$ cat src/rtl/spi_master_link_if.sv
// spi_master_link_if: host handshake and SPI pins of the link master
interface spi_master_link_if #(
    parameter int DATA_WIDTH = 16
);
    logic [DATA_WIDTH-1:0] tx_data;
    logic                  tx_valid;
    logic                  tx_ready;
    logic [DATA_WIDTH-1:0] rx_data;
    logic                  rx_valid;
    logic                  busy;
    logic                  SCLK;
    logic                  MOSI;
    logic                  MISO;
    logic                  SS_n;
    modport master (
        input  tx_data, tx_valid, MISO,
        output tx_ready, rx_data, rx_valid, busy, SCLK, MOSI, SS_n
    );
    modport slave (
        output tx_data, tx_valid, MISO,
        input  tx_ready, rx_data, rx_valid, busy, SCLK, MOSI, SS_n
    );
endinterface

$ cat src/rtl/spi_master_link.sv
// spi_master_link: SPI mode-0 full-duplex master, one word per SS_n frame
module spi_master_link #(
    parameter int DATA_WIDTH = 16,
    parameter int CLK_DIV    = 4
) (
    input logic                clk,
    input logic                rst,
    spi_master_link_if.master  bus
);
    localparam int CW = CLK_DIV > 1 ? $clog2(CLK_DIV) : 1;
    localparam int BW = $clog2(DATA_WIDTH);
    typedef enum logic [2:0] {IDLE, SETUP, SHIFT, HOLD, GAP} state_t;
    state_t                state_q;
    logic [CW-1:0]         div_q;
    logic [BW-1:0]         bit_q;
    logic [DATA_WIDTH-1:0] tx_sh_q;
    logic [DATA_WIDTH-1:0] rx_sh_q;
    logic [DATA_WIDTH-1:0] rx_data_q;
    logic                  tx_ready_q;
    logic                  busy_q;
    logic                  rx_valid_q;
    logic                  sclk_q;
    logic                  mosi_q;
    logic                  ss_n_q;
    logic                  tick;
    assign tick         = div_q == CW'(CLK_DIV - 1);
    assign bus.tx_ready = tx_ready_q;
    assign bus.busy     = busy_q;
    assign bus.rx_data  = rx_data_q;
    assign bus.rx_valid = rx_valid_q;
    assign bus.SCLK     = sclk_q;
    assign bus.MOSI     = mosi_q;
    assign bus.SS_n     = ss_n_q;
    // Frame sequencer: every non-idle phase lasts whole half-periods of CLK_DIV cycles
    always_ff @(posedge clk) begin
        if (rst) begin
            state_q    <= IDLE;
            div_q      <= '0;
            bit_q      <= '0;
            tx_sh_q    <= '0;
            rx_sh_q    <= '0;
            rx_data_q  <= '0;
            tx_ready_q <= 1'b1;
            busy_q     <= 1'b0;
            rx_valid_q <= 1'b0;
            sclk_q     <= 1'b0;
            mosi_q     <= 1'b0;
            ss_n_q     <= 1'b1;
        end else begin
            rx_valid_q <= 1'b0;
            if (state_q != IDLE) div_q <= tick ? '0 : div_q + 1'b1;
            case (state_q)
                IDLE: if (bus.tx_valid) begin
                    tx_sh_q    <= bus.tx_data;
                    mosi_q     <= bus.tx_data[DATA_WIDTH-1];
                    ss_n_q     <= 1'b0;
                    busy_q     <= 1'b1;
                    tx_ready_q <= 1'b0;
                    div_q      <= '0;
                    bit_q      <= '0;
                    state_q    <= SETUP;
                end
                SETUP: if (tick) begin
                    sclk_q  <= 1'b1;
                    rx_sh_q <= {rx_sh_q[DATA_WIDTH-2:0], bus.MISO};
                    state_q <= SHIFT;
                end
                SHIFT: if (tick) begin
                    sclk_q <= !sclk_q;
                    if (!sclk_q) begin
                        rx_sh_q <= {rx_sh_q[DATA_WIDTH-2:0], bus.MISO};
                    end else if (bit_q == BW'(DATA_WIDTH - 1)) begin
                        state_q <= HOLD;
                    end else begin
                        bit_q   <= bit_q + 1'b1;
                        tx_sh_q <= tx_sh_q << 1;
                        mosi_q  <= tx_sh_q[DATA_WIDTH-2];
                    end
                end
                HOLD: if (tick) begin
                    ss_n_q     <= 1'b1;
                    rx_data_q  <= rx_sh_q;
                    rx_valid_q <= 1'b1;
                    mosi_q     <= 1'b0;
                    state_q    <= GAP;
                end
                GAP: if (tick) begin
                    tx_ready_q <= 1'b1;
                    busy_q     <= 1'b0;
                    state_q    <= IDLE;
                end
                default: state_q <= IDLE;
            endcase
        end
    end
endmodule

$ cat src/flat_wrapper.sv
// flat-port wrapper written by rule: the top's interface ports become plain ports
module spi_master_link_flat 
#(
    parameter int DATA_WIDTH = 16,
    parameter int CLK_DIV    = 4
)
  (clk, rst, bus_tx_data, bus_tx_valid, bus_MISO, bus_tx_ready, bus_rx_data, bus_rx_valid, bus_busy, bus_SCLK, bus_MOSI, bus_SS_n);
  spi_master_link_if #(.DATA_WIDTH(DATA_WIDTH)) bus_i ();
  input logic clk;
  input logic rst;
  input wire logic [$bits(bus_i.tx_data)-1:0] bus_tx_data;
  input wire logic [$bits(bus_i.tx_valid)-1:0] bus_tx_valid;
  input wire logic [$bits(bus_i.MISO)-1:0] bus_MISO;
  output wire logic [$bits(bus_i.tx_ready)-1:0] bus_tx_ready;
  output wire logic [$bits(bus_i.rx_data)-1:0] bus_rx_data;
  output wire logic [$bits(bus_i.rx_valid)-1:0] bus_rx_valid;
  output wire logic [$bits(bus_i.busy)-1:0] bus_busy;
  output wire logic [$bits(bus_i.SCLK)-1:0] bus_SCLK;
  output wire logic [$bits(bus_i.MOSI)-1:0] bus_MOSI;
  output wire logic [$bits(bus_i.SS_n)-1:0] bus_SS_n;
  assign bus_i.tx_data = bus_tx_data;
  assign bus_i.tx_valid = bus_tx_valid;
  assign bus_i.MISO = bus_MISO;
  assign bus_tx_ready = bus_i.tx_ready;
  assign bus_rx_data = bus_i.rx_data;
  assign bus_rx_valid = bus_i.rx_valid;
  assign bus_busy = bus_i.busy;
  assign bus_SCLK = bus_i.SCLK;
  assign bus_MOSI = bus_i.MOSI;
  assign bus_SS_n = bus_i.SS_n;
  spi_master_link #(.DATA_WIDTH(DATA_WIDTH), .CLK_DIV(CLK_DIV)) u_core (.clk(clk), .rst(rst), .bus(bus_i));
endmodule
$ cat config.mk
export PLATFORM = asap7
export DESIGN_NAME = spi_master_link_flat
export DESIGN_NICKNAME = d
export VERILOG_FILES = /design/src/rtl/spi_master_link_if.sv /design/src/rtl/spi_master_link.sv /design/src/flat_wrapper.sv
export SDC_FILE = /design/constraint.sdc
export NUM_CORES = 1
export LEC_CHECK = 0
export ABC_AREA = 1
export ABC_CLOCK_PERIOD_IN_PS = 370
export BUFFER_PORTS_ARGS = -buffer_cell BUFx2_ASAP7_75t_R
export CAP_MARGIN = 10
export CORE_UTILIZATION = 40
export CORNER = WC
export CTS_BUF_LIST = BUFx2_ASAP7_75t_R
export CTS_CLUSTER_DIAMETER = 20
export DETAILED_ROUTE_END_ITERATION = 6
export GPL_TIMING_DRIVEN = 0
export PLACE_DENSITY_LB_ADDON = 0.08
export SLEW_MARGIN = 10
export SYNTH_ARGS = -nofsm -noshare
export SYNTH_HDL_FRONTEND = slang
export SYNTH_SLANG_ARGS = --single-unit
$ cat constraint.sdc
# times in ps, capacitances in fF
create_clock -name clk -period 370 [get_ports clk]
set_input_delay 18.5 -clock clk [delete_from_list [all_inputs] [get_ports clk]]
set_output_delay 18.5 -clock clk [all_outputs]
set_load 1 [all_outputs]
==> impl_metrics.yaml, run 1 <==
synthesis:
  yosys-top-cells-area: "DFFHQNx1 (38%), NOR2x1 (9.9%), OAI21x1 (9.3%), AND2x2 (6.6%), NAND2x1 (6.4%)"
  yosys_warnings: 1
  synth-seq-area-share: 0.378
  syn-instance-count: 385
  ys_seq_elements: 62
  synth.distinct_cells: 28
  synth_area_leader_cell: "DFFHQNx1"
  synth_nets: 405
  syn_area_um2: 47.9
  synth_top_area_frac: 0.378
  postSynthAreaPerCell_um2: 0.124
sta:
  fin_ws_ps: -26.0
  finalSetupViolations: 39
  rsz0062_at_grt: "yes"
  fmax_ghz: 2.53
  whs_ps: 7.38
  relSlewSlack: 0.681
  hold_violations: 0
  fin_skew_ps: 8.78
  fin_crit_ps: 396
  tightest_slew_ps: 102
  post-route-period-util: 1.07
  finalMaxSlewViolations: 0
  fin_setup_tns_ps: -655
floorplanning:
  chipWidth_um: 12.9
  start_util: 0.406
  fp.dieH_um: 12.9
  io_pins: 42
  core_area_um2: 118
  dieArea_um2: 167
  rows: 40
cells_and_area:
  final_cells: 580
  fin_nets: 515
  final_common_cell: "BUFx2"
  utilization: 0.525
  final_cell_area_um2: 61.8
  diodes: 0
  layout_common_cells: "BUFx2 (110), DFFHQNx1 (61), NOR2x1 (50)"
  area_delta_synth_final_pct: 29.2
  drive_gt1_frac: 0.476
  fill_cells: 679
pwr:
  ir_drop_mv: 5.40
  leakage_nw: 847
  powerDensity_nw_per_um2: 10900
route:
  ant_nets: 0
  drtIter0Drc: 31
  via_count: 3317
  routed_wl_um: 907
  drc: 0
  first_pass_iters: 3
  viasPerCell: 5.72
  wire_per_inst_um: 1.56
outcome:
  status: "finished with violations"
  violations: "setup timing"
clock_network:
  clock_path_buffers: 2
  htreeDepth: 3
  path_clk_slew_ps: 48
  tritoncts: "built"
  clock-sinks: 62
  worstSkewPairLatency_ps: 99
  root_buffer: "BUFx2"
  cts-buffers-inserted: 9
setup_path:
  critPathSlowestCell: "DFFHQNx2"
  crit_buf_inv: 1
  crit_arrival_ps: 472
  start_kind: "flip-flop"
  r2r_end: "u_core.rx_sh_q[6]"
  path_delay_family: "simple AND/OR/NAND/NOR gates"
  endpoint_kind: "flip-flop"
  path_cells: "NAND2x1, AND4x1, OAI21x1, BUFx6f, AND2x2, NOR2x1"
  rrSetupSlack_ps: -26
  r2r_start: "u_core.state_q[0]"
  critPathRequiredTime_ps: 446
  max_stage_delay_ps: 121
  critPathKind: "flip-flop to flip-flop"
  critPathMaxFanout: 10
  reg2reg_depth: 6
global_route:
  grt_pass1_vias: 3421
  overflow: 0
  grt_pass1_wl_um: 1510
  grt_max_degree: 11
  grt_usage: 0.0722
place:
  placed_area_um2: 54.3
  place_congestion: 0.502
  dpl.cell_count: 505
  io_buffers: 40
  dp_hpwl_um: 595
worst_hold_path:
  worstHoldEndpoint: "u_core.bit_q[1]"
  hp-start: "rst"
  hold_depth: 4
  hold_path.class: "input port to flip-flop"
job:
  drv_cap: 0
## Yosys cell counts (all sizes together)
library cell	count
AOI21	11
OAI21	38
NAND2	37
AND2	37
INV	51
AND4	1
AO22	1
NOR2	60
AO21	16
AO221	1
OA21	3
AND3	2
DFFHQN	62
NOR3	2
NAND3	6
OA211	18
OR2	1
BUF	38
## worst max-delay path by stage
| stage | start | end | slack [ps] | cells after the start |
|---|---|---|---|---|
| after global routing | u_core.state_q[0] | u_core.rx_sh_q[7] | -39 | 7 |
| after floorplan | u_core.state_q[0] | u_core.tx_sh_q[3] | -19 | 8 |
| after global placement | u_core.state_q[0] | u_core.rx_sh_q[8] | -53 | 7 |
| after detailed placement | u_core.state_q[0] | u_core.rx_sh_q[8] | -54 | 7 |
| final | u_core.state_q[0] | u_core.rx_sh_q[6] | -26 | 6 |
| after CTS | u_core.state_q[0] | u_core.rx_sh_q[6] | -24 | 6 |
## cells by family (layout without fill, tap and decap cells)
family,Yosys count,in the layout,share of synthesized area
flip-flops,62,62,0.378
buffers and inverters,89,204,0.124
AND/OR/NAND/NOR,146,146,0.293
AO/OA/AOI/OAI,88,88,0.205
## cell type report
class,count,area (um2),area share
Buffer,23,2.97,0.0481
Clock buffer,11,0.802,0.0130
Clock inverter,5,0.321,0.00519
Inverter,51,2.33,0.0377
Multi-Input combinational cell,234,25.7,0.415
Sequential cell,62,18.1,0.293
Tap cell,80,2.33,0.0377
Timing Repair Buffer,114,9.29,0.150
## layer usage
layer,up-vias,routed length (um),global-route usage
M1,1409,-,-
M2,1768,377,0.151
M3,100,435,0.144
M4,40,60,0.0328
M5,0,34,0.0267
M6,0,0,0
M7,-,0,0
## worst register-to-register path, delay by kind of cell, from the launching register on
| family | cells | stage delay, ps |
|---|---|---|
| and+or+nand+nor | 4 | 166 |
| buffers and inverters | 1 | 49 |
| DFF | 1 | 121 |
| AOI/OAI and AO/OA | 1 | 41 |
## metrics by stage
step / total power, mW / worst slack [ps]
3_3_place_gp: 0.512 / -53.2
3_5_place_dp: 0.512 / -53.9
5_1_grt: 0.700 / -39.1
6_report: 0.672 / -26.0
2_1_floorplan: 0.482 / -19.1
4_1_cts: 0.640 / -23.9
## flip-flops by register name (all words and copies together) (netlist names)
register / count
u_core.bus.rx_valid: 1
u_core.bus.SS_n: 1
u_core.bus.SCLK: 1
u_core.bit_q: 4
u_core.div_q: 2
u_core.bus.busy: 1
u_core.bus.MOSI: 1
u_core.state_q: 3
u_core.bus.tx_ready: 1
u_core.tx_sh_q: 15
u_core.bus.rx_data: 16
u_core.rx_sh_q: 16
## repair_timing
item / in CTS / in global routing
cloned: 3 / 2
endpoints found under the setup margin: 57 / 54
hold buffers: 37 / 2
setup buffers: 17 / 13
pin swaps: 14 / 25
gates resized for setup: 30 / 23
hold endpoints to repair: 26 / 2
## power by group
part,internal [mW],switching [mW]
combinational,0.193,0.179
clock,0.0264,0.0565
sequential,0.199,0.0174
Power figures use the tool's default switching activity.
==> inputs of run 2 (changes only) <==
--- a/config.mk
+++ b/config.mk
@@ -6,7 +6,7 @@
 export NUM_CORES = 1
 export LEC_CHECK = 0
 export ABC_AREA = 1
-export ABC_CLOCK_PERIOD_IN_PS = 370
+export ABC_CLOCK_PERIOD_IN_PS = 423
 export BUFFER_PORTS_ARGS = -buffer_cell BUFx2_ASAP7_75t_R
 export CAP_MARGIN = 10
 export CORE_UTILIZATION = 40
==> constraint.sdc (replaced) <==
# times in ps, capacitances in fF
create_clock -name clk -period 423 [get_ports clk]
set_input_delay 21.15 -clock clk [delete_from_list [all_inputs] [get_ports clk]]
set_output_delay 21.15 -clock clk [all_outputs]
set_load 1 [all_outputs]
==> impl_metrics.yaml, run 2 (synthesis results as in run 1) <==
outcome:
  status: "finished clean"
setup_path:
  crit_buf_inv: 3
  critPathMaxFanout: 10
  crit_arrival_ps: 482
  max_stage_delay_ps: 127
  critPathSlowestCell: "DFFHQNx2"
  path_delay_family: "flip-flops"
  critPathRequiredTime_ps: 496
  r2r_end: "u_core.tx_sh_q[4]"
  reg2reg_depth: 8
  start_kind: "flip-flop"
  endpoint_kind: "flip-flop"
  critPathKind: "flip-flop to flip-flop"
  r2r_start: "u_core.state_q[0]"
  rrSetupSlack_ps: 14
  path_cells: "NAND2x2, NOR2x2, INVx3, BUFx6f, BUFx6f, AO21x1, OAI21x1, NOR2x2"
clock_network:
  path_clk_slew_ps: 47
  htreeDepth: 3
  worstSkewPairLatency_ps: 96
  clock_path_buffers: 2
  cts-buffers-inserted: 9
  clock-sinks: 62
  root_buffer: "BUFx2"
  tritoncts: "built"
cells_and_area:
  layout_common_cells: "BUFx2 (92), DFFHQNx1 (61), NOR2x1 (53)"
  fin_nets: 487
  final_cell_area_um2: 56.9
  drive_gt1_frac: 0.425
  final_common_cell: "BUFx2"
  area_delta_synth_final_pct: 18.9
  fill_cells: 688
  diodes: 0
pwr:
  power.total_mw: 0.509
  seqPwrFrac: 0.373
  intPower_mw: 0.311
  swShare: 0.387
  leakage_nw: 749
  powerDensity_nw_per_um2: 8940
  combPwrFrac: 0.488
  ir_drop_mv: 3.64
  p_switching_mw: 0.197
  pwr-share-clk: 0.139
place:
  place_congestion: 0.514
  placed_area_um2: 53.1
  dp_hpwl_um: 597
  place_ws_ps: -2.14
  io_buffers: 40
route:
  routed_wl_um: 843
  drc: 0
  via_count: 3165
  ant_nets: 0
  drtIter0Drc: 47
  wire_per_inst_um: 1.53
  viasPerCell: 5.74
  first_pass_iters: 2
sta:
  post-route-period-util: 0.968
  tightest_slew_ps: 105
  fin_ws_ps: 13.6
  relSlewSlack: 0.671
  fin_skew_ps: 8.40
  finalMaxSlewViolations: 0
  whs_ps: 9.23
  hold_violations: 0
  fin_crit_ps: 409
  fmax_ghz: 2.44
  finalSetupViolations: 0
  rsz0062_at_grt: "yes"
worst_hold_path:
  hold_path.class: "input port to flip-flop"
  hp-start: "bus_tx_data[9]"
  worstHoldEndpoint: "u_core.tx_sh_q[9]"
  hold_depth: 5
floorplanning:
  fp.dieH_um: 12.9
  dieArea_um2: 167
  rows: 40
  io_pins: 42
  start_util: 0.406
  chipWidth_um: 12.9
  core_area_um2: 118
global_route:
  grt_usage: 0.0675
  grt_pass1_vias: 3068
  overflow: 0
  grt_pass1_wl_um: 1400
  grt_max_degree: 11
job:
  drv_cap: 0
## run 2: area by class of cell
cell class	instances	area [um2]	area share
timing repair buffer	71	5.32	0.0935
inverter	51	2.30	0.0405
clock inverter	2	0.117	0.00205
sequential	62	18.1	0.318
tap	80	2.33	0.0410
buffer	38	3.70	0.0651
clock buffer	13	0.948	0.0167
multi-input combinational	234	24.1	0.423
## run 2: how the worst max path moves through the flow
stage	start	end	slack [ps]	cells past startpoint
finish	u_core.state_q[0]	u_core.tx_sh_q[4]	14	8
floorplan	u_core.state_q[0]	u_core.tx_sh_q[3]	30	8
detailed placement	u_core.state_q[0]	u_core.rx_sh_q[4]	-2	7
CTS	u_core.state_q[0]	u_core.rx_sh_q[4]	3	7
global placement	u_core.div_q[0]	u_core.bus.rx_data[4]	1	6
global route	u_core.state_q[0]	u_core.tx_sh_q[1]	-3	8
## run 2: power groups by stage
stage                     Combinational (mW)  Sequential [mW]  Clock [mW]
after CTS                              0.246            0.189      0.0736
after global placement                 0.236            0.195           0
after floorplan                        0.211            0.194           0
final                                  0.248            0.190      0.0706
after global routing                   0.263            0.191      0.0781
after detailed placement               0.237            0.195           0
## run 2: repair_timing
action,CTS,global route
cloned,0,0
resized for setup,2,5
endpoints found under the hold margin,26,0
hold buffers,24,0
setup endpoints to repair,40,36
pin swaps,0,1
setup buffers,2,5
## run 2: metrics by stage
| step | util | instances | TNS [ps] |
|---|---|---|---|
| floorplan | - | 385 | 0 |
| global placement | 0.451 | 505 | 0 |
| detailed placement | 0.451 | 505 | -12.5 |
| CTS | 0.477 | 546 | 0 |
| global route | 0.483 | 551 | -7.09 |
| finish | 0.483 | 551 | 0 |
## run 2: worst min-delay path, stage by stage
cell     delay (ps)
BUFx2            23
BUFx2            26
AO21x1           31
OAI21x1          17
NOR2x1           13
## run 2: layer usage
layer  global-route usage  wire, um  up-vias
M7                      0         0        -
M6                      0         0        0
M5                 0.0336        40        0
M4                 0.0220        43       40
M3                  0.123       369      107
M2                  0.155       390     1666
M1                      -         -     1352
==> inputs of run 3 (changes only) <==
--- a/config.mk
+++ b/config.mk
@@ -5,7 +5,6 @@
 export SDC_FILE = /design/constraint.sdc
 export NUM_CORES = 1
 export LEC_CHECK = 0
-export ABC_AREA = 1
 export ABC_CLOCK_PERIOD_IN_PS = 423
 export BUFFER_PORTS_ARGS = -buffer_cell BUFx2_ASAP7_75t_R
 export CAP_MARGIN = 10
==> impl_metrics.yaml, run 3 <==
pwr:
  ir_drop_mv: 3.03
  powerDensity_nw_per_um2: 6970
  leakage_nw: 732
worst_hold_path:
  hold_depth: 5
  worstHoldEndpoint: "u_core.tx_sh_q[7]"
  hold_path.class: "input port to flip-flop"
  hp-start: "bus_tx_data[7]"
global_route:
  grt_max_degree: 11
  overflow: 0
  grt_pass1_wl_um: 1350
  grt_pass1_vias: 3006
  grt_usage: 0.0662
setup_path:
  reg2reg_depth: 6
  endpoint_kind: "flip-flop"
  start_kind: "flip-flop"
  r2r_end: "u_core.bus.MOSI"
  r2r_start: "u_core.bit_q[0]"
  crit_arrival_ps: 484
  rrSetupSlack_ps: 11
  critPathMaxFanout: 3
  critPathRequiredTime_ps: 495
  crit_start: "u_core.bit_q[0]"
  critPathKind: "flip-flop to flip-flop"
synthesis:
  synth_fa_ha_area_frac: 0
  postSynthAreaPerCell_um2: 0.126
  synthSimpleGateAreaFrac: 0.186
  syn_area_um2: 44.9
  synth_ff_type: "DFFHQNx1"
  synth_most_common_cell: "DFFHQNx1"
  synth_nets: 377
  yosys-top-cells-area: "DFFHQNx1 (40%), OA211x2 (13%), NAND2x1 (8.0%), BUFx2 (7.3%), AOI211x1 (6.2%)"
  synth.distinct_cells: 30
  yosys_warnings: 1
  syn-instance-count: 357
  ys_seq_elements: 62
  synth_top_area_frac: 0.403
  synthTopCellsByCount: "DFFHQNx1 (62), INVx1 (53), OA211x2 (50)"
  synth_compound_area_frac: 0.257
  synthXorXnorAreaFrac: 0
  synth-seq-area-share: 0.403
  synth_comb_area_leader: "compound AO/OA/AOI/OAI gates"
  async_flop_share: 0
  synth_area_leader_cell: "DFFHQNx1"
place:
  place_congestion: 0.533
  io_buffers: 41
  dp_hpwl_um: 563
route:
  via_count: 3273
  viasPerCell: 6.20
  wire_per_inst_um: 1.57
  drc: 0
  wl_m4_um: 58
  routed_wl_um: 831
  m3_length_um: 374
  first_pass_iters: 2
  ant_nets: 0
  drtIter0Drc: 51
  wl_m2_um: 365
cells_and_area:
  fill_cells: 585
  area_delta_synth_final_pct: 21.1
  layout_common_cells: "BUFx2 (134), DFFHQNx1 (62), INVx1 (52)"
  drive_gt1_frac: 0.498
  fin_nets: 469
  final_common_cell: "BUFx2"
  diodes: 0
floorplanning:
  rows: 38
  io_pins: 42
  core_area_um2: 108
  start_util: 0.416
  chipWidth_um: 12.6
  dieArea_um2: 159
  fp.dieH_um: 12.6
clock_network:
  path_clk_slew_ps: 47
  htreeDepth: 3
  worstSkewPairLatency_ps: 95
  root_buffer: "BUFx2"
  tritoncts: "built"
  cts-buffers-inserted: 9
  clock-sinks: 62
  clock_path_buffers: 2
outcome:
  status: "finished clean"
sta:
  post-route-period-util: 0.973
  relSlewSlack: 0.688
  finalSetupViolations: 0
  fin_crit_ps: 412
  finalMaxSlewViolations: 0
  fin_skew_ps: 9.59
  fmax_ghz: 2.43
  tightest_slew_ps: 99.9
  rsz0062_at_grt: "no"
  hold_violations: 0
  whs_ps: 7.92
  fin_setup_tns_ps: 0
job:
  drv_cap: 0
==> run 3: worst max path at each step <==
stage | end | slack, ps | cells past startpoint
2_1_floorplan | u_core.bus.rx_data[10] | 13 | 7
3_3_place_gp | u_core.bus.rx_data[15] | -18 | 7
3_5_place_dp | u_core.bus.rx_data[2] | -18 | 7
4_1_cts | u_core.rx_sh_q[10] | 2 | 7
5_1_grt | u_core.bus.MOSI | 0.3 | 6
6_report | u_core.bus.MOSI | 11 | 6
==> run 3: layout make-up <==
cell class / count / area (um2) / share of cell area
plain buffers: 57 / 4.74 / 0.0871
clock buffers: 11 / 0.802 / 0.0147
clock inverters: 3 / 0.190 / 0.00349
inverters: 53 / 2.33 / 0.0429
multi-input cells: 185 / 20.0 / 0.369
flip-flops and latches: 62 / 18.1 / 0.332
well taps: 76 / 2.22 / 0.0408
repair buffers: 81 / 5.98 / 0.110
==> run 3: report_power, final <==
group          switching, mW  total, mW  internal (mW)
clock network         0.0466     0.0686         0.0220
registers             0.0108      0.175          0.164
logic                 0.0688      0.135         0.0660
total                  0.126      0.379          0.252
==> run 3: cells by family after synthesis <==
kind of cell	count (synthesis)
buffers and inverters	110
AND/OR/NAND/NOR	93
AO/OA/AOI/OAI	92
flip-flops	62
==> run 3: what timing repair did <==
action	4_1_cts	5_1_grt
pin swaps	0	3
hold buffers	21	9
gates resized for setup	0	8
endpoints found under the setup margin	33	33
setup buffers	5	5
endpoints found under the hold margin	20	9
==> run 3: critical path, stage by stage, from the launching register on <==
cell and delay (ps):
DFFHQNx1 94, OR4x1 66, AO32x2 70, BUFx6f 34
OR2x2 42, OA211x2 60, AOI211x1 21
==> run 3: per-layer routing <==
metal | GRT usage | vias up | share of wire
M6 | 0 | 0 | 0
M1 | - | 1355 | -
M4 | 0.0242 | 34 | 0.070
M3 | 0.118 | 133 | 0.45
M2 | 0.155 | 1751 | 0.44
M7 | 0 | - | 0
M5 | 0.0300 | 0 | 0.040
==> run 3: stage by stage <==
step / cell area (um2) / utilization / total power, mW / setup slack [ps] / cells
6_report: 54.4 / 0.503 / 0.379 / 11.5 / 528
5_1_grt: 54.4 / 0.503 / 0.395 / 0.342 / 528
4_1_cts: 53.0 / 0.491 / 0.374 / 2.20 / 514
3_5_place_dp: 50.1 / 0.464 / 0.305 / -17.7 / 474
3_3_place_gp: 50.1 / 0.464 / 0.305 / -17.7 / 474
2_1_floorplan: 44.9 / - / 0.285 / 12.6 / 357
